[config.mk]
export PLATFORM = asap7
export DESIGN_NAME = trigger_scheduler
export DESIGN_NICKNAME = d
export VERILOG_FILES = /design/src/rtl/trigger_sched_pkg.sv /design/src/rtl/trig_event_fifo.sv /design/src/rtl/trigger_scheduler.sv
export SDC_FILE = /design/constraint.sdc
export NUM_CORES = 1
export LEC_CHECK = 0
export ABC_AREA = 1
export CAP_MARGIN = 40
export CELL_PAD_IN_SITES_DETAIL_PLACEMENT = 0
export CELL_PAD_IN_SITES_GLOBAL_PLACEMENT = 1
export CORE_ASPECT_RATIO = 1.2
export CORE_UTILIZATION = 40
export CORNER = BC
export DETAILED_ROUTE_END_ITERATION = 8
export DONT_BUFFER_PORTS = 1
export GPL_TIMING_DRIVEN = 0
export PLACE_DENSITY_LB_ADDON = 0.1
export SLEW_MARGIN = 20
export SYNTH_ARGS = -nofsm -noshare
export SYNTH_HDL_FRONTEND = slang
export SYNTH_SLANG_ARGS = --single-unit
[constraint.sdc]
# times in ps, capacitances in fF
create_clock -name clk125 -period 340 [get_ports clk125]
set_clock_uncertainty 20 [all_clocks]
set_input_delay 34 -clock clk125 [delete_from_list [all_inputs] [get_ports clk125]]
set_output_delay 34 -clock clk125 [all_outputs]
set_load 1 [all_outputs]
[src/rtl/trigger_sched_pkg.sv]
// Shared types for the camera-trigger sequencer: FSM states and the captured event record.
package trigger_sched_pkg;

    localparam int unsigned SEQ_W = 16;
    localparam int unsigned EV_W  = 64 + SEQ_W;

    typedef enum logic [1:0] {
        IDLE,
        PULSE,
        WAIT
    } state_t;

    typedef struct packed {
        logic [SEQ_W-1:0] seq;
        logic [63:0]      ts;
    } ev_t;

endpackage

[src/rtl/trig_event_fifo.sv]
// First-word-fall-through synchronous FIFO holding captured trigger events.
module trig_event_fifo #(
    parameter int unsigned AW    = 3,
    parameter int unsigned WIDTH = 80
) (
    input  logic             clk,
    input  logic             rst_n,
    input  logic             push,
    input  logic [WIDTH-1:0] wdata,
    input  logic             pop,
    output logic [WIDTH-1:0] rdata,
    output logic             full,
    output logic             empty
);

    localparam int unsigned DEPTH = 1 << AW;

    logic [WIDTH-1:0] mem [DEPTH];
    logic [AW:0]      wptr_q, rptr_q;
    logic             do_push, do_pop;

    assign empty   = (wptr_q == rptr_q);
    assign full    = (wptr_q[AW] != rptr_q[AW]) && (wptr_q[AW-1:0] == rptr_q[AW-1:0]);
    assign do_pop  = pop && !empty;
    // A pop in the same cycle frees the slot, so a push on full is still accepted.
    assign do_push = push && (!full || do_pop);
    assign rdata   = mem[rptr_q[AW-1:0]];

    always_ff @(posedge clk or negedge rst_n) begin
        if (!rst_n) begin
            wptr_q <= '0;
            rptr_q <= '0;
        end else begin
            if (do_push) wptr_q <= wptr_q + 1'b1;
            if (do_pop)  rptr_q <= rptr_q + 1'b1;
        end
    end

    always_ff @(posedge clk) begin
        if (do_push) mem[wptr_q[AW-1:0]] <= wdata;
    end

endmodule

[src/rtl/trigger_scheduler.sv]
// Periodic camera-trigger sequencer on usec timestamp boundaries with event capture FIFO.
// Optional one-shot software trigger port enabled by defining TRIG_SW_EN.
module trigger_scheduler
    import trigger_sched_pkg::*;
#(
    parameter int unsigned PERIOD_W = 24,
    parameter int unsigned PULSE_W  = 16,
    parameter int unsigned FIFO_AW  = 3
) (
    input  logic                clk125,
    input  logic                rst_n,
    input  logic [63:0]         ts,
    input  logic                en,
    input  logic [PERIOD_W-1:0] period_us,
    input  logic [PULSE_W-1:0]  pulse_us,
`ifdef TRIG_SW_EN
    input  logic                sw_trig,
`endif
    output logic                trig_out,
    output logic                ev_valid,
    input  logic                ev_ready,
    output logic [63:0]         ev_ts,
    output logic [SEQ_W-1:0]    ev_seq,
    output logic                ev_ovf,
    input  logic                ev_ovf_clr,
    output logic                busy
);

    state_t              state_q, state_d;
    logic [63:0]         ts_q;
    logic                primed_q;
    logic                tick;
    logic [PERIOD_W-1:0] cnt_q, cnt_d;
    logic [PERIOD_W-1:0] period_q, period_d, period_c;
    logic [PERIOD_W-1:0] pulse_q, pulse_d, pulse_c;
    logic [SEQ_W-1:0]    seq_q;
    logic                trig_q;
    logic                ovf_q;
    logic                capture;
    logic                sw_go;
    logic                fifo_full, fifo_empty, fifo_pop, drop;
    ev_t                 ev_in, ev_head;

    // Suppress the tick on the first cycle out of reset while ts_q primes.
    assign tick = primed_q && (ts != ts_q);

`ifdef TRIG_SW_EN
    logic sw_pend_q;

    // Hold a software request seen in IDLE until the next usec boundary starts the pulse.
    always_ff @(posedge clk125 or negedge rst_n) begin
        if (!rst_n) sw_pend_q <= 1'b0;
        else        sw_pend_q <= (state_q == IDLE) && !capture && (sw_pend_q || sw_trig);
    end
    assign sw_go = sw_pend_q || (sw_trig && (state_q == IDLE));
`else
    assign sw_go = 1'b0;
`endif

    always_comb begin
        period_c = period_us;
        if (period_us < PERIOD_W'(2)) period_c = PERIOD_W'(2);
        pulse_c = PERIOD_W'(pulse_us);
        if (pulse_c == '0) pulse_c = PERIOD_W'(1);
        if (pulse_c >= period_c) pulse_c = period_c - PERIOD_W'(1);
    end

    always_comb begin
        state_d  = state_q;
        cnt_d    = cnt_q;
        period_d = period_q;
        pulse_d  = pulse_q;
        capture  = 1'b0;
        unique case (state_q)
            IDLE: begin
                if (tick && (en || sw_go)) begin
                    state_d  = PULSE;
                    cnt_d    = '0;
                    period_d = period_c;
                    pulse_d  = pulse_c;
                    capture  = 1'b1;
                end
            end
            PULSE: begin
                if (tick) begin
                    cnt_d = cnt_q + PERIOD_W'(1);
                    if (cnt_q == pulse_q - PERIOD_W'(1)) state_d = WAIT;
                end
            end
            WAIT: begin
                if (tick) begin
                    cnt_d = cnt_q + PERIOD_W'(1);
                    if (cnt_q == period_q - PERIOD_W'(1)) begin
                        if (en) begin
                            state_d  = PULSE;
                            cnt_d    = '0;
                            period_d = period_c;
                            pulse_d  = pulse_c;
                            capture  = 1'b1;
                        end else begin
                            state_d = IDLE;
                        end
                    end
                end
            end
            default: state_d = IDLE;
        endcase
    end

    always_ff @(posedge clk125 or negedge rst_n) begin
        if (!rst_n) begin
            state_q  <= IDLE;
            ts_q     <= '0;
            primed_q <= 1'b0;
            cnt_q    <= '0;
            period_q <= PERIOD_W'(2);
            pulse_q  <= PERIOD_W'(1);
            seq_q    <= '0;
            trig_q   <= 1'b0;
            ovf_q    <= 1'b0;
        end else begin
            state_q  <= state_d;
            ts_q     <= ts;
            primed_q <= 1'b1;
            cnt_q    <= cnt_d;
            period_q <= period_d;
            pulse_q  <= pulse_d;
            trig_q   <= (state_d == PULSE);
            if (capture) seq_q <= seq_q + 1'b1;
            if (drop)             ovf_q <= 1'b1;
            else if (ev_ovf_clr)  ovf_q <= 1'b0;
        end
    end

    assign ev_in    = '{seq: seq_q, ts: ts};
    assign fifo_pop = ev_ready && !fifo_empty;
    assign drop     = capture && fifo_full && !fifo_pop;

    trig_event_fifo #(
        .AW    (FIFO_AW),
        .WIDTH (EV_W)
    ) u_fifo (
        .clk   (clk125),
        .rst_n (rst_n),
        .push  (capture),
        .wdata (ev_in),
        .pop   (fifo_pop),
        .rdata (ev_head),
        .full  (fifo_full),
        .empty (fifo_empty)
    );

    assign trig_out = trig_q;
    assign ev_valid = !fifo_empty;
    assign ev_ts    = fifo_empty ? 64'd0 : ev_head.ts;
    assign ev_seq   = fifo_empty ? '0 : ev_head.seq;
    assign ev_ovf   = ovf_q;
    assign busy     = (state_q != IDLE);

endmodule

# == Word level (Yosys, flattened, before mapping) ==
# Memories as Yosys holds them, arrays and structs flattened.
# Cells that the tools add are included.
# word_totals
reg_bits,165
inputBits,109
output_inout_bits,84
ram_bits,640
wordCells,92
mem_count,1
# memory_table
name,words,word_bits,read_ports,rd_ports_with_merged_regs,write_ports,line_no,source
u_fifo.mem,8,80,1,0,1,trig_event_fifo.sv:18,logic [WIDTH-1:0] mem [DEPTH];
# classes
n_eq_ne,14
mux,37
reduce_logical,20
add_sub_neg,7
order_cmp,2
# ops
cell,count
$mux W24,15
$pmux W24 S2,2
$pmux W24 S3,1
$sub A24 B1 Y24 const B,3
$mux W64,1
$ne A64 B64 Y1,1
$eq A24 B24 Y1,2
$mux W16,2
$add A24 B1 Y24 const B,1
$ge A24 B24 Y1,1
$lt A24 B2 Y1 const B,1
$add A16 B1 Y16 const B,1
$logic_not A16 Y1,1
$mux W2,5
$ne A2 B2 Y1 const B,5
$mux W1,9
$add A4 B1 Y4 const B,2
$logic_and A1 B1 Y1,8
$pmux W2 S3,1
$reduce_bool A2 Y1,3
$reduce_and A5 Y1,1
$eq A2 B1 Y1 const B,2
$eq A4 B4 Y1,1
$reduce_and A4 Y1,1
other kinds (8),10

# == Logic depth before layout (Yosys ltp) ==
# Gate-level depths: netlist (run 1).
# depth
word_depth,8
ltp_mapped,18
mapped_depth_nobuf,15

# == Cells and area by module ==
# From an unflattened synthesis (run 1), not the netlist that was laid out.
# hier_totals
hier_cells,5503
area_unflattened_um2,755.054
# modules_own_cells
mod,area_per_inst_um2,n_inst,seq_area_each_um2,cells_per_inst
trig_event_fifo,595.389,1,189.657,4319
trigger_scheduler,159.666,1,56.104,1184

# == Worst setup path after synthesis (run 1) ==
# OpenSTA, ideal clock, no wires.
# synth_path
path_kind,register -> register
start,register period_q[4]
end,memory u_fifo.mem[6][16]
setup_ps,15.3
setup_slack_ps,-28.0
arrival_ps,332.7
required_time_ps,304.7
path_stages_with_launch,17
path_buffers,2
period_less_slack_ps,368.0
cell_sequence,DFFASRHQNx1 > NAND2x1 > NOR2x1 > NAND2x2 > NOR2x1 > AND2x2 > XOR2x2 > NOR2x1 > NAND2x1 > NOR2x1 > AOI21x1 > NOR2x2 > NAND3x1 > BUFx2 > BUFx3 > OAI21x1 > NAND2x1
# synth_via
elab_chain_len,8
# synth_rtl
element,line_no,source
from (decl),trigger_scheduler.sv:34,"logic [PERIOD_W-1:0] period_q, period_d, period_c;"
from (signal assigned),trigger_scheduler.sv:126,period_q <= period_d;
$sub A24 B1 Y24,trigger_scheduler.sv:93,if (cnt_q == period_q - PERIOD_W'(1)) begin
$eq A24 B24 Y1,trigger_scheduler.sv:93,
$mux W1,trigger_scheduler.sv:93,
$mux W1,trigger_scheduler.sv:91,if (tick) begin
$pmux W1 S2,trigger_scheduler.sv:74,unique case (state_q)
$logic_and A1 B1 Y1,trig_event_fifo.sv:26,assign do_push = push && (!full || do_pop);
$mux W1,trig_event_fifo.sv:40,if (do_push) mem[wptr_q[AW-1:0]] <= wdata;
$mux W1 (implied by the code),trig_event_fifo.sv:40,
to (decl),trig_event_fifo.sv:18,
# Every way passes these cells.

# == Worst setup path in the final report (run 1) ==
# layout_path
start,register period_q[1]
end,memory u_fifo.mem[7][73]
# Same word-level chain as after synthesis.

==> report_table.html, run 1 <==
<table>
<tr><th>Metric</th><th>Value</th></tr>
<tr><th colspan="2">Status</th></tr>
<tr><td>Result of the run</td><td>complete, but fails checks</td></tr>
<tr><td>Violated checks</td><td>setup timing</td></tr>
<tr><th colspan="2">Critical path</th></tr>
<tr><td>Setup crit start kind</td><td>flip-flop</td></tr>
<tr><td>Critical Path End Type</td><td>flip-flop</td></tr>
<tr><td>Capturing point of the worst reg2reg path</td><td>u_fifo.mem[7][73]</td></tr>
<tr><td>Critical path type</td><td>reg -&gt; reg</td></tr>
<tr><td>FF-to-FF path depth</td><td>17</td></tr>
<tr><td>CP Data Required Time</td><td>388 ps</td></tr>
<tr><td>Delay contributed by the slowest stage of the critical path</td><td>50 ps</td></tr>
<tr><td>Worst reg2reg path startpoint</td><td>period_q[1]</td></tr>
<tr><td>Critical Path Fanout Max</td><td>6</td></tr>
<tr><td>Ordered cell list for the critical path</td><td>NAND2x2 -&gt; BUFx3 -&gt; NOR2x1 -&gt; XNOR2x2 -&gt; XOR2x2 -&gt; INVx1 -&gt; NAND2x1 -&gt; NOR2x1 -&gt; NAND3x1 -&gt; OAI21x1 -&gt; NAND3x2 -&gt; NOR2x2 -&gt; BUFx12f -&gt; BUFx12f -&gt; BUFx12f -&gt; NAND3x2 -&gt; NAND2x1</td></tr>
<tr><td>Most prevalent standard cell on the critical path</td><td>BUFx12f_ASAP7_75t_R</td></tr>
<tr><td>Critical Path Slowest Stage Cell</td><td>DFFASRHQNx1_ASAP7_75t_R</td></tr>
<tr><td>Data arrival at the endpoint of the critical path</td><td>roughly 450 ps</td></tr>
<tr><td>Worst-case register-to-register setup slack</td><td>-65 ps</td></tr>
<tr><th colspan="2">Route</th></tr>
<tr><td>Routed via count divided by cell count</td><td>7.57</td></tr>
<tr><td>Total wirelength of the detailed-routed design</td><td>24.2 mm</td></tr>
<tr><td>Count of vias placed by the detailed router</td><td>about 55k</td></tr>
<tr><td>DRC violations left</td><td>0</td></tr>
<tr><td>Detail Route M3 WL</td><td>roughly 12 mm</td></tr>
<tr><td>Remaining number of nets flagged by the antenna check after routing</td><td>0</td></tr>
<tr><td>DRC violation total after the first TritonRoute iteration</td><td>~850</td></tr>
<tr><td>M4 routed WL</td><td>approximately 1.8 mm</td></tr>
<tr><td>Wl on M2</td><td>between 9 and 10 mm</td></tr>
<tr><td>WL per Instance</td><td>3.34 um</td></tr>
<tr><td>Number of optimization iterations in the first detailed-route pass</td><td>6</td></tr>
<tr><th colspan="2">Floorplan</th></tr>
<tr><td>Area enclosed by the die boundary</td><td>1970 um^2</td></tr>
<tr><td>Standard cell core area</td><td>1790 um^2</td></tr>
<tr><td>Initial Util</td><td>40.3%</td></tr>
<tr><td>Site Rows</td><td>171</td></tr>
<tr><td>Vertical die dimension</td><td>48.5 um</td></tr>
<tr><td>Overall die width</td><td>40.7 um</td></tr>
<tr><td>Boundary Pins</td><td>193</td></tr>
<tr><th colspan="2">STA</th></tr>
<tr><td>Setup-failing EPs final</td><td>around 800</td></tr>
<tr><td>Number of max-slew violations in the final report</td><td>0</td></tr>
<tr><td>Setup WS post-layout</td><td>-65.0 ps</td></tr>
<tr><td>Count of endpoints failing hold in the final timing report</td><td>0</td></tr>
<tr><td>Setup repair after global routing missed its margin</td><td>true</td></tr>
<tr><td>Minimum period implied by the final worst setup slack</td><td>405 ps</td></tr>
<tr><td>Transition time at the pin with the least slew margin</td><td>~220 ps</td></tr>
<tr><td>Final worst-path cycle share</td><td>119%</td></tr>
<tr><td>Achievable Freq</td><td>between 2000 and 2500 MHz</td></tr>
<tr><td>Tightest slew margin relative to the limit</td><td>31.8%</td></tr>
<tr><th colspan="2">Worst hold path</th></tr>
<tr><td>Hold Crit Class</td><td>in -&gt; reg</td></tr>
<tr><td>Hold Path End</td><td>ts_q[43]</td></tr>
<tr><td>Startpoint of the lowest-slack hold path</td><td>ts[43]</td></tr>
<tr><td>Depth of the worst hold-timing path</td><td>7</td></tr>
<tr><th colspan="2">Global routing</th></tr>
<tr><td>Via count of the first global-routing pass</td><td>48.8k</td></tr>
<tr><td>Overflow left after global routing</td><td>0</td></tr>
<tr><td>Global-route wire length before repair</td><td>between 30 and 40 mm</td></tr>
<tr><td>Overall fraction of global-route tracks in use</td><td>around 14%</td></tr>
<tr><td>Pin count of the biggest net entering global routing</td><td>103</td></tr>
<tr><th colspan="2">Layout</th></tr>
<tr><td>Core occupancy in the finished layout</td><td>between 40% and 50%</td></tr>
<tr><td>Final nets</td><td>6887</td></tr>
<tr><td>Count of inserted antenna diode cells</td><td>0</td></tr>
<tr><td>Area occupied by multi-input gates</td><td>slightly above 400 um^2</td></tr>
<tr><td>Final std cell area, no fill</td><td>~880 um^2</td></tr>
<tr><td>Area growth from synthesis to layout</td><td>21.9%</td></tr>
<tr><td>Combined flip-flop and latch cell area</td><td>approximately 250 um^2</td></tr>
<tr><td>Fraction of layout cells with a size suffix above 1</td><td>28.9%</td></tr>
<tr><td>Number of filler cells placed in the layout</td><td>9375</td></tr>
<tr><th colspan="2">Synth</th></tr>
<tr><td>Synth Flop Type</td><td>DFFHQNx1_ASAP7_75t_R</td></tr>
<tr><td>Cell area after technology mapping</td><td>~720 um^2</td></tr>
<tr><td>Synthesis-stage register bit count</td><td>just under 800</td></tr>
<tr><td>Post-synthesis cell type count</td><td>40</td></tr>
<tr><td>Adder-cell share of the synthesized area</td><td>0.0365%</td></tr>
<tr><td>Synth warn</td><td>1</td></tr>
<tr><td>Dominant combinational cell family by area after synthesis</td><td>simple AND/OR/NAND/NOR gates</td></tr>
<tr><td>Syn Area/Cell</td><td>between 0.1 and 0.15 um^2</td></tr>
<tr><td>Gate count of the mapped netlist</td><td>~5.6k</td></tr>
<tr><td>Post-synthesis compound-gate area fraction</td><td>20.4%</td></tr>
<tr><td>Share of synthesized area occupied by flip-flops and latches</td><td>34.1%</td></tr>
<tr><td>Fraction of synthesized cell area in xor and xnor cells</td><td>under 10%</td></tr>
<tr><td>Simple-Gate Fraction of Synth Area</td><td>a little under a third</td></tr>
<tr><td>Share of synthesized flip-flops with an asynchronous set or reset</td><td>around 20%</td></tr>
<tr><th colspan="2">CTS</th></tr>
<tr><td># H-tree levels</td><td>2</td></tr>
<tr><td>Buffer depth of the longest clock path</td><td>3</td></tr>
<tr><td>Clock insertion delay at the later pin of the skew report</td><td>roughly 75 ps</td></tr>
<tr><td>Clock tree sinks</td><td>796</td></tr>
<tr><td>Clock tree from TritonCTS</td><td>done</td></tr>
<tr><td>Buffer type at the clock tree root</td><td>BUFx16f_ASAP7_75t_R</td></tr>
<tr><td>Clock slew at the register clock pins of the worst setup and hold paths</td><td>16 ps</td></tr>
<tr><td>Number of buffers inserted during clock tree synthesis</td><td>45</td></tr>
<tr><th colspan="2">Pwr</th></tr>
<tr><td>Power spent charging and discharging nets</td><td>8.95 mW</td></tr>
<tr><td>Proportion of power drawn by flip-flops and latches</td><td>30.4%</td></tr>
<tr><td>Clock share of power</td><td>16.5%</td></tr>
<tr><td>Worst vdd rail ir drop</td><td>0.0106 V</td></tr>
<tr><td>Static power due to leakage</td><td>593 nW</td></tr>
<tr><td>Switch share</td><td>44.2%</td></tr>
<tr><td>Logic pwr share</td><td>53.1%</td></tr>
<tr><td>Power density over the cells</td><td>23100 nW/um^2</td></tr>
<tr><td>P_int</td><td>11.3 mW</td></tr>
<tr><th colspan="2">Place</th></tr>
<tr><td>Number of I/O port buffers</td><td>0</td></tr>
<tr><td>Instance area after placement</td><td>roughly 740 um^2</td></tr>
<tr><td>Global placer's final weighted congestion</td><td>slightly below 0.6</td></tr>
<tr><td>Minimum setup slack after placement</td><td>-150 ps</td></tr>
<tr><td>Placed wire-length estimate after detailed placement</td><td>15.9 mm</td></tr>
<tr><th colspan="2">Run</th></tr>
<tr><td># Max-Cap Violations</td><td>0</td></tr>
</table>
[worst max-delay path: cells and delay by family, from the launching register on]
kind / cells / cell delay [ps]
AOI/OAI and AO/OA: 1 / 16
and+or+nand+nor: 9 / 129
DFF: 1 / 50
xor gates and xnor gates: 2 / 53
buffers and inverters: 5 / 88
[state kept, by name (all words and copies together), names as in the netlist]
register / cells
ev_ovf: 1
u_fifo.rptr_q: 4
seq_q: 16
u_fifo.mem: 640
pulse_q: 16
u_fifo.wptr_q: 4
ts_q: 64
cnt_q: 24
period_q: 24
primed_q: 1
state_q: 2
[synth_stat cells (all sizes together) (2+ instances only)]
library cell | number | area (um^2)
AND2 | 49 | 4.29
OA21 | 11 | 1.12
NOR3 | 17 | 2.73
AO21 | 324 | 28.3
AND4 | 16 | 1.63
XNOR2 | 26 | 4.18
NAND2 | 904 | 79.4
BUF | 491 | 40.4
DFFASRHQN | 156 | 59.1
OA211 | 90 | 10.5
MAJ | 2 | 0.262
DFFHQN | 640 | 187
AOI211 | 26 | 4.55
AND5 | 3 | 0.350
AOI21 | 31 | 3.62
OR4 | 16 | 1.63
NAND3 | 656 | 105
XOR2 | 140 | 22.5
NOR2 | 221 | 19.6
AND3 | 111 | 9.71
INV | 778 | 34.0
OR2 | 7 | 0.612
OR5 | 3 | 0.350
OAI21 | 754 | 87.9
AO221 | 72 | 10.5
[placed cells by master, fill, tap and decap left out, types with 3 or more instances in the layout]
| cell | instances |
|---|---|
| BUFx16f_ASAP7_75t_R | 6 |
| BUFx4_ASAP7_75t_R | 36 |
| NOR2x1_ASAP7_75t_R | 212 |
| AND4x1_ASAP7_75t_R | 16 |
| BUFx4f_ASAP7_75t_R | 27 |
| NAND2x2_ASAP7_75t_R | 9 |
| INVx1_ASAP7_75t_R | 773 |
| AND2x2_ASAP7_75t_R | 46 |
| XNOR2x2_ASAP7_75t_R | 25 |
| OR2x2_ASAP7_75t_R | 7 |
| AOI211x1_ASAP7_75t_R | 26 |
| AND3x1_ASAP7_75t_R | 108 |
| OR4x1_ASAP7_75t_R | 16 |
| OA211x2_ASAP7_75t_R | 90 |
| XOR2x2_ASAP7_75t_R | 140 |
| NAND2x1_ASAP7_75t_R | 895 |
| INVx3_ASAP7_75t_R | 12 |
| BUFx6f_ASAP7_75t_R | 86 |
| BUFx3_ASAP7_75t_R | 101 |
| OAI21x1_ASAP7_75t_R | 754 |
| DFFHQNx1_ASAP7_75t_R | 640 |
| OA21x2_ASAP7_75t_R | 11 |
| NAND3x2_ASAP7_75t_R | 22 |
| BUFx24_ASAP7_75t_R | 44 |
| BUFx2_ASAP7_75t_R | 1099 |
| BUFx5_ASAP7_75t_R | 25 |
| AND2x4_ASAP7_75t_R | 3 |
| INVx2_ASAP7_75t_R | 4 |
| AOI21x1_ASAP7_75t_R | 31 |
| AO221x1_ASAP7_75t_R | 72 |
| NOR2x2_ASAP7_75t_R | 9 |
| NOR3x1_ASAP7_75t_R | 16 |
| NAND3x1_ASAP7_75t_R | 634 |
| AND5x1_ASAP7_75t_R | 3 |
| DFFASRHQNx1_ASAP7_75t_R | 156 |
| OR5x1_ASAP7_75t_R | 3 |
| BUFx12f_ASAP7_75t_R | 155 |
| TIEHIx1_ASAP7_75t_R | 157 |
| AO21x1_ASAP7_75t_R | 324 |
[metal layers]
| layer | track usage [%] | up-vias | part of all wire (%) |
|---|---|---|---|
| M1 | - | 20135 | - |
| M2 | 31.2 | 31859 | 38 |
| M3 | 30.4 | 2525 | 52 |
| M4 | 3.35 | 280 | 7.5 |
| M7 | 0 | - | 0 |
| M6 | 0 | 0 | 0 |
| M5 | 2.50 | 0 | 2.5 |
[how the worst max path moves through the flow]
stage / startpoint / end / slack [ps] / cells past startpoint
6_report: period_q[1] / u_fifo.mem[7][73] / -65 / 17
5_1_grt: period_q[1] / u_fifo.mem[7][52] / -76 / 20
4_1_cts: period_q[0] / u_fifo.mem[7][37] / -56 / 19
3_5_place_dp: ts[35] / u_fifo.mem[7][52] / -150 / 15
3_3_place_gp: ts[35] / u_fifo.mem[7][54] / -150 / 15
2_1_floorplan: period_q[4] / u_fifo.mem[7][26] / -17 / 16
[kinds of logic after synthesis]
family / after synthesis
flops: 796
xor+xnor: 166
simple gates: 2004
fa+ha+maj: 2
compound gates: 1312
buf+inv: 1269
other cells: 1
[power groups by stage]
stage | Sequential (mW) | Combinational, mW | Clock (mW)
6_report | 6.16 | 10.8 | 3.34
5_1_grt | 6.22 | 11.2 | 3.46
4_1_cts | 6.17 | 10.6 | 3.36
3_5_place_dp | 6.30 | 10.1 | 0
3_3_place_gp | 6.30 | 10.1 | 0
2_1_floorplan | 6.21 | 8.24 | 0
[final cells by class]
class | count | share of cell area, %
Buffer | 480 | 6.44
Clock buffer | 66 | 2.53
Clock inverter | 14 | 0.146
Inverter | 778 | 3.89
Multi-Input combinational cell | 3484 | 46.0
Sequential cell | 796 | 28.0
Tap cell | 428 | 1.42
Tie cell | 157 | 0.782
Timing Repair Buffer | 1036 | 10.8
[timing repair]
action,in CTS,in global routing
hold endpoints to repair,781,0
pin swaps,121,164
gates cloned,26,46
endpoints found under the setup margin,807,805
hold buffers,842,0
setup buffers,64,59
[stage by stage]
step           total power [mW]  hold slack [ps]  std cells  TNS (ps)
6_report                   20.3             14.1       7239    -37017
5_1_grt                    20.8             8.28       7239    -47535
4_1_cts                    20.2           0.0907       7146    -34761
3_5_place_dp               16.4             4.09       6135    -91063
3_3_place_gp               16.4             4.10       6134    -91294
2_1_floorplan              14.5            -11.8       5706    -10597
Power figures use the tool's default switching activity.
==> run 2: changes to the inputs <==
==> constraint.sdc (replaced) <==
# times in ps, capacitances in fF
create_clock -name clk125 -period 351 [get_ports clk125]
set_clock_uncertainty 20 [all_clocks]
set_input_delay 35.1 -clock clk125 [delete_from_list [all_inputs] [get_ports clk125]]
set_output_delay 35.1 -clock clk125 [all_outputs]
set_load 1 [all_outputs]
==> run 2 against run 1 <==
Net effect:
- the flow still finishes with violations (setup timing)
- highest routed layer is now M7
- wire length fell by 1.1%
- die area is the same
- critical path type unchanged
- setup slack improved by 14 ps
- critical endpoint is now u_fifo.mem[1][61]
- largest cell class unchanged
- first-iteration DRC count is 4.1% higher
- largest power group unchanged
- via count barely moved
- sequential power down 3%
- clock-buffer cell count grew 6
==> report_table.html, run 2 (synthesized netlist as in run 1, its figures left out) <==
<table>
<tr><th>Metric</th><th>Value</th></tr>
<tr><th colspan="2">Status</th></tr>
<tr><td>Result of the run</td><td>complete, but fails checks</td></tr>
<tr><td>Violated checks</td><td>setup timing</td></tr>
<tr><th colspan="2">Layout</th></tr>
<tr><td>Number of filler cells placed in the layout</td><td>9375 (unchanged)</td></tr>
<tr><td>Commonest non-fill, non-tap cell in the layout</td><td>BUFx2_ASAP7_75t_R</td></tr>
<tr><td>Fraction of layout cells with a size suffix above 1</td><td>29.4% (+0.49 points)</td></tr>
<tr><td>Number of flip-flops under the largest register name</td><td>640 (unchanged)</td></tr>
<tr><td>Area occupied by multi-input gates</td><td>409 um^2 (+1.4%)</td></tr>
<tr><td>Final std cell area, no fill</td><td>878 um^2 (about the same)</td></tr>
<tr><td>Leading cell types in the layout, fill and taps excluded</td><td>BUFx2_ASAP7_75t_R, NAND2x1_ASAP7_75t_R, INVx1_ASAP7_75t_R</td></tr>
<tr><td>Count of inserted antenna diode cells</td><td>0 (unchanged)</td></tr>
<tr><td>Area growth from synthesis to layout</td><td>21.9% (about the same)</td></tr>
<tr><td>Core occupancy in the finished layout</td><td>49.2% (about the same)</td></tr>
<tr><td>Combined flip-flop and latch cell area</td><td>246 um^2 (unchanged)</td></tr>
<tr><td>Final nets</td><td>6866 (-0.30%)</td></tr>
<tr><th colspan="2">Critical path</th></tr>
<tr><td>CP Data Required Time</td><td>398 ps (+10 ps)</td></tr>
<tr><td>Critical Path End Type</td><td>flip-flop</td></tr>
<tr><td>Worst-case register-to-register setup slack</td><td>-51 ps (+14 ps)</td></tr>
<tr><td>Critical Path Fanout Max</td><td>6 (unchanged)</td></tr>
<tr><td>Setup crit start kind</td><td>flip-flop</td></tr>
<tr><td>Critical Path Slowest Stage Cell</td><td>DFFASRHQNx1_ASAP7_75t_R</td></tr>
<tr><td>Worst reg2reg path startpoint</td><td>period_q[1]</td></tr>
<tr><td>Worst Path Buf+Inv</td><td>6 (+1)</td></tr>
<tr><td>Critical path type</td><td>reg -&gt; reg</td></tr>
<tr><td>Crit-path leading delay family</td><td>simple AND/OR/NAND/NOR gates</td></tr>
<tr><td>Delay contributed by the slowest stage of the critical path</td><td>50 ps (about the same)</td></tr>
<tr><td>Stages on worst setup path</td><td>18 (+1)</td></tr>
<tr><td>Capturing point of the worst reg2reg path</td><td>u_fifo.mem[1][61]</td></tr>
<tr><td>Ordered cell list for the critical path</td><td>NAND2x2 -&gt; BUFx6f -&gt; NOR2x1 -&gt; XNOR2x2 -&gt; XOR2x2 -&gt; INVx1 -&gt; NAND2x1 -&gt; NOR2x1 -&gt; NAND3x1 -&gt; OAI21x1 -&gt; NAND3x2 -&gt; NOR2x2 -&gt; BUFx6f -&gt; BUFx12f -&gt; BUFx12f -&gt; BUFx12f -&gt; NAND3x2 -&gt; NAND2x1</td></tr>
<tr><td>Data arrival at the endpoint of the critical path</td><td>449 ps (-4 ps)</td></tr>
<tr><td>FF-to-FF path depth</td><td>18 (+1)</td></tr>
<tr><td>Most prevalent standard cell on the critical path</td><td>BUFx12f_ASAP7_75t_R</td></tr>
<tr><th colspan="2">Pwr</th></tr>
<tr><td>Worst vdd rail ir drop</td><td>0.00929 V (-12%)</td></tr>
<tr><td>Power density over the cells</td><td>22700 nW/um^2 (-1.7%)</td></tr>
<tr><td>Static power due to leakage</td><td>581 nW (-2.0%)</td></tr>
<tr><th colspan="2">STA</th></tr>
<tr><td>Setup-failing EPs final</td><td>783 (-2.6%)</td></tr>
<tr><td>Achievable Freq</td><td>2490 MHz (+0.70%)</td></tr>
<tr><td>Count of endpoints failing hold in the final timing report</td><td>0 (unchanged)</td></tr>
<tr><td>Tightest slew margin relative to the limit</td><td>21.3% (-11 points)</td></tr>
<tr><td>Minimum period implied by the final worst setup slack</td><td>402 ps (-2.83 ps)</td></tr>
<tr><td>Transition time at the pin with the least slew margin</td><td>252 ps (+33.8 ps)</td></tr>
<tr><td>Setup repair after global routing missed its margin</td><td>true</td></tr>
<tr><td>Setup WS post-layout</td><td>-51.2 ps (+13.8 ps)</td></tr>
<tr><td>Final worst-path cycle share</td><td>115% (-4.5 points)</td></tr>
<tr><td>Number of max-slew violations in the final report</td><td>0 (unchanged)</td></tr>
<tr><th colspan="2">Global routing</th></tr>
<tr><td>Overflow left after global routing</td><td>0 (unchanged)</td></tr>
<tr><td>Overall fraction of global-route tracks in use</td><td>13.9% (-0.083 points)</td></tr>
<tr><td>Via count of the first global-routing pass</td><td>48.5k (-0.57%)</td></tr>
<tr><td>Global-route wire length before repair</td><td>32.5 mm (-0.78%)</td></tr>
<tr><td>Pin count of the biggest net entering global routing</td><td>100 (-2.9%)</td></tr>
<tr><th colspan="2">CTS</th></tr>
<tr><td>Clock insertion delay at the later pin of the skew report</td><td>76 ps (about the same)</td></tr>
<tr><td>Buffer type at the clock tree root</td><td>BUFx16f_ASAP7_75t_R</td></tr>
<tr><td>Number of buffers inserted during clock tree synthesis</td><td>46 (+2.2%)</td></tr>
<tr><td>Buffer depth of the longest clock path</td><td>3 (unchanged)</td></tr>
<tr><td>Clock tree sinks</td><td>796 (unchanged)</td></tr>
<tr><td>Clock tree from TritonCTS</td><td>done</td></tr>
<tr><td>Clock slew at the register clock pins of the worst setup and hold paths</td><td>14 ps (-2 ps)</td></tr>
<tr><td># H-tree levels</td><td>2 (unchanged)</td></tr>
<tr><th colspan="2">Route</th></tr>
<tr><td>DRC violation total after the first TritonRoute iteration</td><td>886 (+4.1%)</td></tr>
<tr><td>M4 routed WL</td><td>1.60 mm (-12%)</td></tr>
<tr><td>Highest metal used</td><td>M7</td></tr>
<tr><td>DRC violations left</td><td>0 (unchanged)</td></tr>
<tr><td>Routed via count divided by cell count</td><td>7.60 (+0.33%)</td></tr>
<tr><td>Wl on M2</td><td>9.26 mm (-0.19%)</td></tr>
<tr><td>Remaining number of nets flagged by the antenna check after routing</td><td>0 (unchanged)</td></tr>
<tr><td>Number of optimization iterations in the first detailed-route pass</td><td>7 (+1)</td></tr>
<tr><td>Total wirelength of the detailed-routed design</td><td>23.9 mm (-1.1%)</td></tr>
<tr><td>Detail Route M3 WL</td><td>12.5 mm (+0.46%)</td></tr>
<tr><td>WL per Instance</td><td>3.31 um (-0.88%)</td></tr>
<tr><td>Count of vias placed by the detailed router</td><td>54.8k (+0.082%)</td></tr>
<tr><th colspan="2">Run</th></tr>
<tr><td># Max-Cap Violations</td><td>0 (unchanged)</td></tr>
<tr><th colspan="2">Floorplan</th></tr>
<tr><td>Vertical die dimension</td><td>48.5 um (unchanged)</td></tr>
<tr><td>Site Rows</td><td>171 (unchanged)</td></tr>
<tr><td>Boundary Pins</td><td>193 (unchanged)</td></tr>
<tr><td>Standard cell core area</td><td>1790 um^2 (unchanged)</td></tr>
<tr><td>Initial Util</td><td>40.3% (unchanged)</td></tr>
<tr><td>Area enclosed by the die boundary</td><td>1970 um^2 (unchanged)</td></tr>
<tr><td>Overall die width</td><td>40.7 um (unchanged)</td></tr>
<tr><th colspan="2">Place</th></tr>
<tr><td>Minimum setup slack after placement</td><td>-140 ps (+10.4 ps)</td></tr>
<tr><td>Placed wire-length estimate after detailed placement</td><td>15.9 mm (about the same)</td></tr>
<tr><td>Instance area after placement</td><td>744 um^2 (unchanged)</td></tr>
<tr><td>Global placer's final weighted congestion</td><td>0.582 (-0.90%)</td></tr>
<tr><td>Number of I/O port buffers</td><td>0 (unchanged)</td></tr>
<tr><th colspan="2">Worst hold path</th></tr>
<tr><td>Startpoint of the lowest-slack hold path</td><td>ts[57]</td></tr>
<tr><td>Hold Crit Class</td><td>in -&gt; reg</td></tr>
<tr><td>Depth of the worst hold-timing path</td><td>7 (unchanged)</td></tr>
<tr><td>Hold Path End</td><td>ts_q[57]</td></tr>
</table>
run 2: changes by cell type in the layout (fill, tap and decap cells not counted), sizes merged:
cell	before	now
BUF	1582	1566
INV	791	789
run 2: layer usage:
layer  vias up  GRT usage, %
M2       31977          31.2
M5           2          2.00
M4         284          2.76
M7           -        0.0111
M6           2        0.0343
M1       20053             -
M3        2526          30.9
run 2: final cells by class:
cell class	count	area share, %
Buffer	486	6.48
Clock buffer	72	2.75
Clock inverter	12	0.135
Inverter	778	3.90
Multi-Input combinational cell	3484	46.6
Sequential cell	796	28.0
Tap cell	428	1.42
Tie cell	157	0.783
Timing Repair Buffer	1008	9.89
run 2: worst max-delay path by stage:
stage / slack [ps] / to / start
floorplan: -6 / u_fifo.mem[7][26] / period_q[4]
global placement: -142 / u_fifo.mem[5][46] / ts[35]
finish: -51 / u_fifo.mem[1][61] / period_q[1]
CTS: -45 / u_fifo.mem[7][54] / period_q[0]
detailed placement: -140 / u_fifo.mem[7][54] / ts[35]
global route: -64 / u_fifo.mem[7][76] / period_q[1]
run 2: worst reg2reg max path, delay by kind of cell, from the launching register on:
family,cells,stage delay (ps)
and+or+nand+nor,9,147
buffers and inverters,6,109
xor gates and xnor gates,2,53
DFF,1,50
AOI/OAI and AO/OA,1,16
run 2: through the flow:
stage / setup TNS, ps / instances / total power [mW] / hold slack, ps
finish: -27761 / 7221 / 19.9 / 13.7
CTS: -25210 / 7125 / 19.8 / 0.0493
floorplan: -3217 / 5706 / 14.0 / -10.7
global placement: -84622 / 6134 / 15.9 / 5.21
detailed placement: -83701 / 6135 / 15.9 / 5.20
global route: -37832 / 7221 / 20.5 / 5.43
run 2: power breakdown:
| group | switching (mW) | internal [mW] |
|---|---|---|
| Clock | 1.36 | 2.05 |
| Combinational | 6.75 | 3.78 |
| Sequential | 0.651 | 5.32 |
run 2: repair_timing:
| action | CTS | global route |
|---|---|---|
| cloned | 19 | 31 |
| setup buffers | 54 | 69 |
| hold buffers | 834 | 0 |
| setup endpoints to repair | 806 | 805 |
| hold endpoints to repair | 781 | 0 |
| pin swaps | 54 | 97 |
==> run 3: changes to the inputs <==
--- a/config.mk
+++ b/config.mk
@@ -5,11 +5,10 @@
 export SDC_FILE = /design/constraint.sdc
 export NUM_CORES = 1
 export LEC_CHECK = 0
-export ABC_AREA = 1
 export CAP_MARGIN = 40
 export CELL_PAD_IN_SITES_DETAIL_PLACEMENT = 0
 export CELL_PAD_IN_SITES_GLOBAL_PLACEMENT = 1
-export CORE_ASPECT_RATIO = 1.2
+export CORE_ASPECT_RATIO = 1.5
 export CORE_UTILIZATION = 40
 export CORNER = BC
 export DETAILED_ROUTE_END_ITERATION = 8
==> run 3 against run 2 <==
Net effect:
- the flow still finishes with violations (setup timing)
- clock power fell by 9.9%
- sequential share of layout area rose by 6.3 points
- setup slack improved by 18 ps
- design area fell by 18%
- utilization fell by 1.2 points
- register-to-register slack improved by 18 ps
- via count fell by 8.9%
- sequential cell count did not move
- first-iteration DRC count rose by 18%
- maximum frequency rose by 4.8%
- sequential power fell by 44%
- highest routed layer is now M6
==> report_table.html, run 3 <==
<table>
<tr><th>Metric</th><th>Value</th></tr>
<tr><th colspan="2">Synth</th></tr>
<tr><td>Share of synthesized area occupied by flip-flops and latches</td><td>40.9% (+6.8 points)</td></tr>
<tr><td>Cell area after technology mapping</td><td>601 um^2 (-17%)</td></tr>
<tr><td>Synthesis-stage register bit count</td><td>796 (unchanged)</td></tr>
<tr><td>Most numerous cell types in the synthesized netlist</td><td>INVx1_ASAP7_75t_R, DFFHQNx1_ASAP7_75t_R, AND4x1_ASAP7_75t_R</td></tr>
<tr><td>Cell type contributing the most total cell area after synthesis</td><td>DFFHQNx1_ASAP7_75t_R</td></tr>
<tr><td>Most frequent cell after synthesis</td><td>INVx1_ASAP7_75t_R</td></tr>
<tr><td>Synth warn</td><td>1 (unchanged)</td></tr>
<tr><td>Ranking of synthesized cells by area</td><td>DFFHQNx1_ASAP7_75t_R, AND4x1_ASAP7_75t_R, DFFASRHQNx1_ASAP7_75t_R</td></tr>
<tr><td>Gate count of the mapped netlist</td><td>4795 (-14%)</td></tr>
<tr><td>Area share of the largest cell type after synthesis</td><td>31.0% (+5.1 points)</td></tr>
<tr><td>Synth Flop Type</td><td>DFFHQNx1_ASAP7_75t_R</td></tr>
<tr><td>Post-synthesis cell type count</td><td>44 (+10%)</td></tr>
<tr><td>Syn Area/Cell</td><td>0.125 um^2 (-3.4%)</td></tr>
<tr><td>Share of synthesized flip-flops with an asynchronous set or reset</td><td>19.6% (unchanged)</td></tr>
<tr><th colspan="2">Critical path</th></tr>
<tr><td>FF-to-FF path depth</td><td>11 (-7)</td></tr>
<tr><td>Setup crit start kind</td><td>flip-flop</td></tr>
<tr><td>Critical Path End Type</td><td>flip-flop</td></tr>
<tr><td>Worst reg2reg path startpoint</td><td>period_q[3]</td></tr>
<tr><td>Most prevalent standard cell on the critical path</td><td>BUFx6f_ASAP7_75t_R</td></tr>
<tr><td>Data arrival at the endpoint of the critical path</td><td>428 ps (-21 ps)</td></tr>
<tr><td>Worst-case register-to-register setup slack</td><td>-33 ps (+18 ps)</td></tr>
<tr><td>CP Data Required Time</td><td>395 ps (-3 ps)</td></tr>
<tr><td>Ordered cell list for the critical path</td><td>BUFx6f -&gt; AND5x2 -&gt; AND2x4 -&gt; XNOR2x2 -&gt; OR5x1 -&gt; OR4x1 -&gt; OA31x2 -&gt; OR3x2 -&gt; BUFx6f -&gt; BUFx12f -&gt; AO21x1</td></tr>
<tr><td>Crit-path leading delay family</td><td>simple AND/OR/NAND/NOR gates</td></tr>
<tr><td>Critical Path Slowest Stage Cell</td><td>DFFASRHQNx1_ASAP7_75t_R</td></tr>
<tr><td>Critical path type</td><td>reg -&gt; reg</td></tr>
<tr><td>Capturing point of the worst reg2reg path</td><td>u_fifo.mem[4][46]</td></tr>
<tr><td>Delay contributed by the slowest stage of the critical path</td><td>43 ps (-7 ps)</td></tr>
<tr><td>Critical Path Fanout Max</td><td>10 (+4)</td></tr>
<tr><td>Worst Path Buf+Inv</td><td>3 (-3)</td></tr>
<tr><th colspan="2">Floorplan</th></tr>
<tr><td>Area enclosed by the die boundary</td><td>1660 um^2 (-16%)</td></tr>
<tr><td>Overall die width</td><td>33.7 um (-17%)</td></tr>
<tr><td>Initial Util</td><td>40.3% (-0.064 points)</td></tr>
<tr><td>Vertical die dimension</td><td>49.5 um (+2.1%)</td></tr>
<tr><td>Standard cell core area</td><td>1490 um^2 (-16%)</td></tr>
<tr><td>Boundary Pins</td><td>193 (unchanged)</td></tr>
<tr><td>Site Rows</td><td>175 (+2.3%)</td></tr>
<tr><th colspan="2">Pwr</th></tr>
<tr><td>Post-layout power</td><td>10.8 mW (-46%)</td></tr>
<tr><td>Power density over the cells</td><td>15100 nW/um^2 (-33%)</td></tr>
<tr><td>Static power due to leakage</td><td>511 nW (-12%)</td></tr>
<tr><td>Worst vdd rail ir drop</td><td>0.00918 V (-1.2%)</td></tr>
<tr><th colspan="2">Route</th></tr>
<tr><td>Detail Route M3 WL</td><td>11.7 mm (-6.5%)</td></tr>
<tr><td>Remaining number of nets flagged by the antenna check after routing</td><td>0 (unchanged)</td></tr>
<tr><td>DRC violation total after the first TritonRoute iteration</td><td>1042 (+18%)</td></tr>
<tr><td>Number of optimization iterations in the first detailed-route pass</td><td>4 (-3)</td></tr>
<tr><td>Highest metal used</td><td>M6</td></tr>
<tr><td>Routed via count divided by cell count</td><td>7.99 (+5.2%)</td></tr>
<tr><td>WL per Instance</td><td>3.36 um (+1.5%)</td></tr>
<tr><td>Count of vias placed by the detailed router</td><td>49.9k (-8.9%)</td></tr>
<tr><td>Wl on M2</td><td>7.20 mm (-22%)</td></tr>
<tr><td>Total wirelength of the detailed-routed design</td><td>21.0 mm (-12%)</td></tr>
<tr><td>M4 routed WL</td><td>1.51 mm (-5.6%)</td></tr>
<tr><td>DRC violations left</td><td>0 (unchanged)</td></tr>
<tr><th colspan="2">Status</th></tr>
<tr><td>Result of the run</td><td>complete, but fails checks</td></tr>
<tr><td>Violated checks</td><td>setup timing</td></tr>
<tr><th colspan="2">Layout</th></tr>
<tr><td>Fraction of layout cells with a size suffix above 1</td><td>34.7% (+5.4 points)</td></tr>
<tr><td>Non-filler cells in the finished layout</td><td>6251 (-13%)</td></tr>
<tr><td>Count of inserted antenna diode cells</td><td>0 (unchanged)</td></tr>
<tr><td>Number of flip-flops under the largest register name</td><td>640 (unchanged)</td></tr>
<tr><td>Final nets</td><td>5890 (-14%)</td></tr>
<tr><td>Commonest non-fill, non-tap cell in the layout</td><td>BUFx2_ASAP7_75t_R</td></tr>
<tr><td>Number of filler cells placed in the layout</td><td>8098 (-14%)</td></tr>
<tr><td>Leading cell types in the layout, fill and taps excluded</td><td>BUFx2_ASAP7_75t_R, INVx1_ASAP7_75t_R, DFFHQNx1_ASAP7_75t_R</td></tr>
<tr><td>Combined flip-flop and latch cell area</td><td>246 um^2 (unchanged)</td></tr>
<tr><td>Area occupied by multi-input gates</td><td>287 um^2 (-30%)</td></tr>
<tr><td>Area growth from synthesis to layout</td><td>19.0%</td></tr>
<tr><th colspan="2">Global routing</th></tr>
<tr><td>Overflow left after global routing</td><td>0 (unchanged)</td></tr>
<tr><td>Overall fraction of global-route tracks in use</td><td>14.5% (+0.59 points)</td></tr>
<tr><td>Global-route wire length before repair</td><td>28.9 mm (-11%)</td></tr>
<tr><td>Pin count of the biggest net entering global routing</td><td>137 (+37%)</td></tr>
<tr><td>Via count of the first global-routing pass</td><td>43.8k (-9.7%)</td></tr>
<tr><th colspan="2">STA</th></tr>
<tr><td>Count of endpoints failing hold in the final timing report</td><td>0 (unchanged)</td></tr>
<tr><td>Final worst-path cycle share</td><td>109% (-5.2 points)</td></tr>
<tr><td>Number of max-slew violations in the final report</td><td>0 (unchanged)</td></tr>
<tr><td>Achievable Freq</td><td>2610 MHz (+4.8%)</td></tr>
<tr><td>Setup-failing EPs final</td><td>723 (-7.7%)</td></tr>
<tr><td>Minimum period implied by the final worst setup slack</td><td>384 ps (-18.4 ps)</td></tr>
<tr><td>Tightest slew margin relative to the limit</td><td>12.2% (-9.0 points)</td></tr>
<tr><td>Setup repair after global routing missed its margin</td><td>true</td></tr>
<tr><td>Transition time at the pin with the least slew margin</td><td>281 ps (+28.9 ps)</td></tr>
<tr><td>Setup WS post-layout</td><td>-32.8 ps (+18.4 ps)</td></tr>
<tr><th colspan="2">Place</th></tr>
<tr><td>Placed wire-length estimate after detailed placement</td><td>15.2 mm (-4.0%)</td></tr>
<tr><td>Global placer's final weighted congestion</td><td>0.599 (+2.9%)</td></tr>
<tr><td>Number of I/O port buffers</td><td>0 (unchanged)</td></tr>
<tr><td>Minimum setup slack after placement</td><td>-65.6 ps (+74.0 ps)</td></tr>
<tr><td>Number of cells after detailed placement</td><td>5390 (-12%)</td></tr>
<tr><th colspan="2">CTS</th></tr>
<tr><td>Buffer depth of the longest clock path</td><td>3 (unchanged)</td></tr>
<tr><td>Clock slew at the register clock pins of the worst setup and hold paths</td><td>16 ps (about the same)</td></tr>
<tr><td>Clock tree from TritonCTS</td><td>done</td></tr>
<tr><td># H-tree levels</td><td>2 (unchanged)</td></tr>
<tr><td>Buffer type at the clock tree root</td><td>BUFx16f_ASAP7_75t_R</td></tr>
<tr><td>Number of buffers inserted during clock tree synthesis</td><td>41 (-11%)</td></tr>
<tr><td>Clock insertion delay at the later pin of the skew report</td><td>74 ps (-2 ps)</td></tr>
<tr><td>Clock tree sinks</td><td>796 (unchanged)</td></tr>
<tr><th colspan="2">Worst hold path</th></tr>
<tr><td>Depth of the worst hold-timing path</td><td>6 (-1)</td></tr>
<tr><td>Hold Crit Class</td><td>in -&gt; reg</td></tr>
<tr><td>Hold Path End</td><td>pulse_q[13]</td></tr>
<tr><td>Startpoint of the lowest-slack hold path</td><td>pulse_us[13]</td></tr>
<tr><th colspan="2">Run</th></tr>
<tr><td># Max-Cap Violations</td><td>0 (unchanged)</td></tr>
</table>
## run 3: cell count changes after synthesis, sizes merged, moves of 118 or more
| cell | change |
|---|---|
| NAND2 | -556 |
| NOR2 | -193 |
| OR3 | +184 |
| NAND3 | -650 |
| OAI21 | -733 |
| OA211 | +257 |
| INV | -118 |
| AND4 | +605 |
| AO21 | +275 |
## run 3: worst reg2reg max path: cells and delay by family, from the launching register on
family | cells | stage delay (ps)
simple gates | 5 | 169
flops | 1 | 43
compound gates | 2 | 46
xor+xnor | 1 | 24
buf+inv | 3 | 73
## run 3: cell type report
cell class	instances	share of cell area [%]
Buffer	531	6.95
Multi-Input combinational cell	2806	40.2
Clock buffer	62	2.93
Clock inverter	13	0.153
Tap cell	438	1.79
Sequential cell	796	34.4
Tie cell	157	0.960
Timing Repair Buffer	788	8.66
Inverter	660	4.04
## run 3: per-layer routing
metal  vias to the layer above  track usage [%]
M4                         279             2.75
M3                        2775             34.9
M6                           0                0
M5                           2             2.61
M7                           -                0
M1                       18424                -
M2                       28467             29.0
## run 3: cells by family after synthesis
family | count (synthesis) | synth area share [%]
buf+inv | 1192 | 11.5
xor+xnor | 153 | 4.09
flops | 796 | 40.9
fa+ha+maj | 4 | 0.0873
simple gates | 1480 | 23.6
other cells | 1 | 0.00728
compound gates | 1169 | 19.9
## run 3: timing repair
item,4_1_cts,5_1_grt
pin swaps,11,9
cloned,9,13
gates resized for setup,246,116
endpoints found under the setup margin,807,801
endpoints found under the hold margin,803,0
hold buffers,712,0
setup buffers,21,31
## run 3: worst max-delay path by stage
| stage | start | end | slack (ps) | depth (start not counted) |
|---|---|---|---|---|
| after floorplan | period_q[0] | u_fifo.mem[0][69] | 4 | 12 |
| after global placement | ts[39] | u_fifo.mem[2][63] | -66 | 11 |
| after detailed placement | ts[43] | u_fifo.mem[2][63] | -66 | 11 |
| after CTS | period_q[2] | u_fifo.mem[0][30] | -30 | 11 |
| after global routing | period_q[12] | u_fifo.mem[2][71] | -37 | 11 |
| final | period_q[3] | u_fifo.mem[4][46] | -33 | 11 |
## run 3: where the power goes
| part | internal, mW | leakage, nW | switching, mW |
|---|---|---|---|
| registers | 3.32 | 121 | 0.0411 |
| clock network | 1.78 | 22.1 | 1.30 |
| logic | 2.09 | 369 | 2.31 |
| total | 7.20 | 511 | 3.64 |
## run 3: through the flow
step / hold slack [ps] / util, % / setup TNS, ps / area [um^2]
4_1_cts: 0.481 / 47.3 / -15460 / 706
2_1_floorplan: -10.7 / - / 0 / 608
6_report: 11.4 / 47.9 / -14975 / 715
3_5_place_dp: 5.20 / 41.6 / -35403 / 621
5_1_grt: 6.94 / 47.9 / -19596 / 715
3_3_place_gp: 5.23 / 41.6 / -35340 / 621
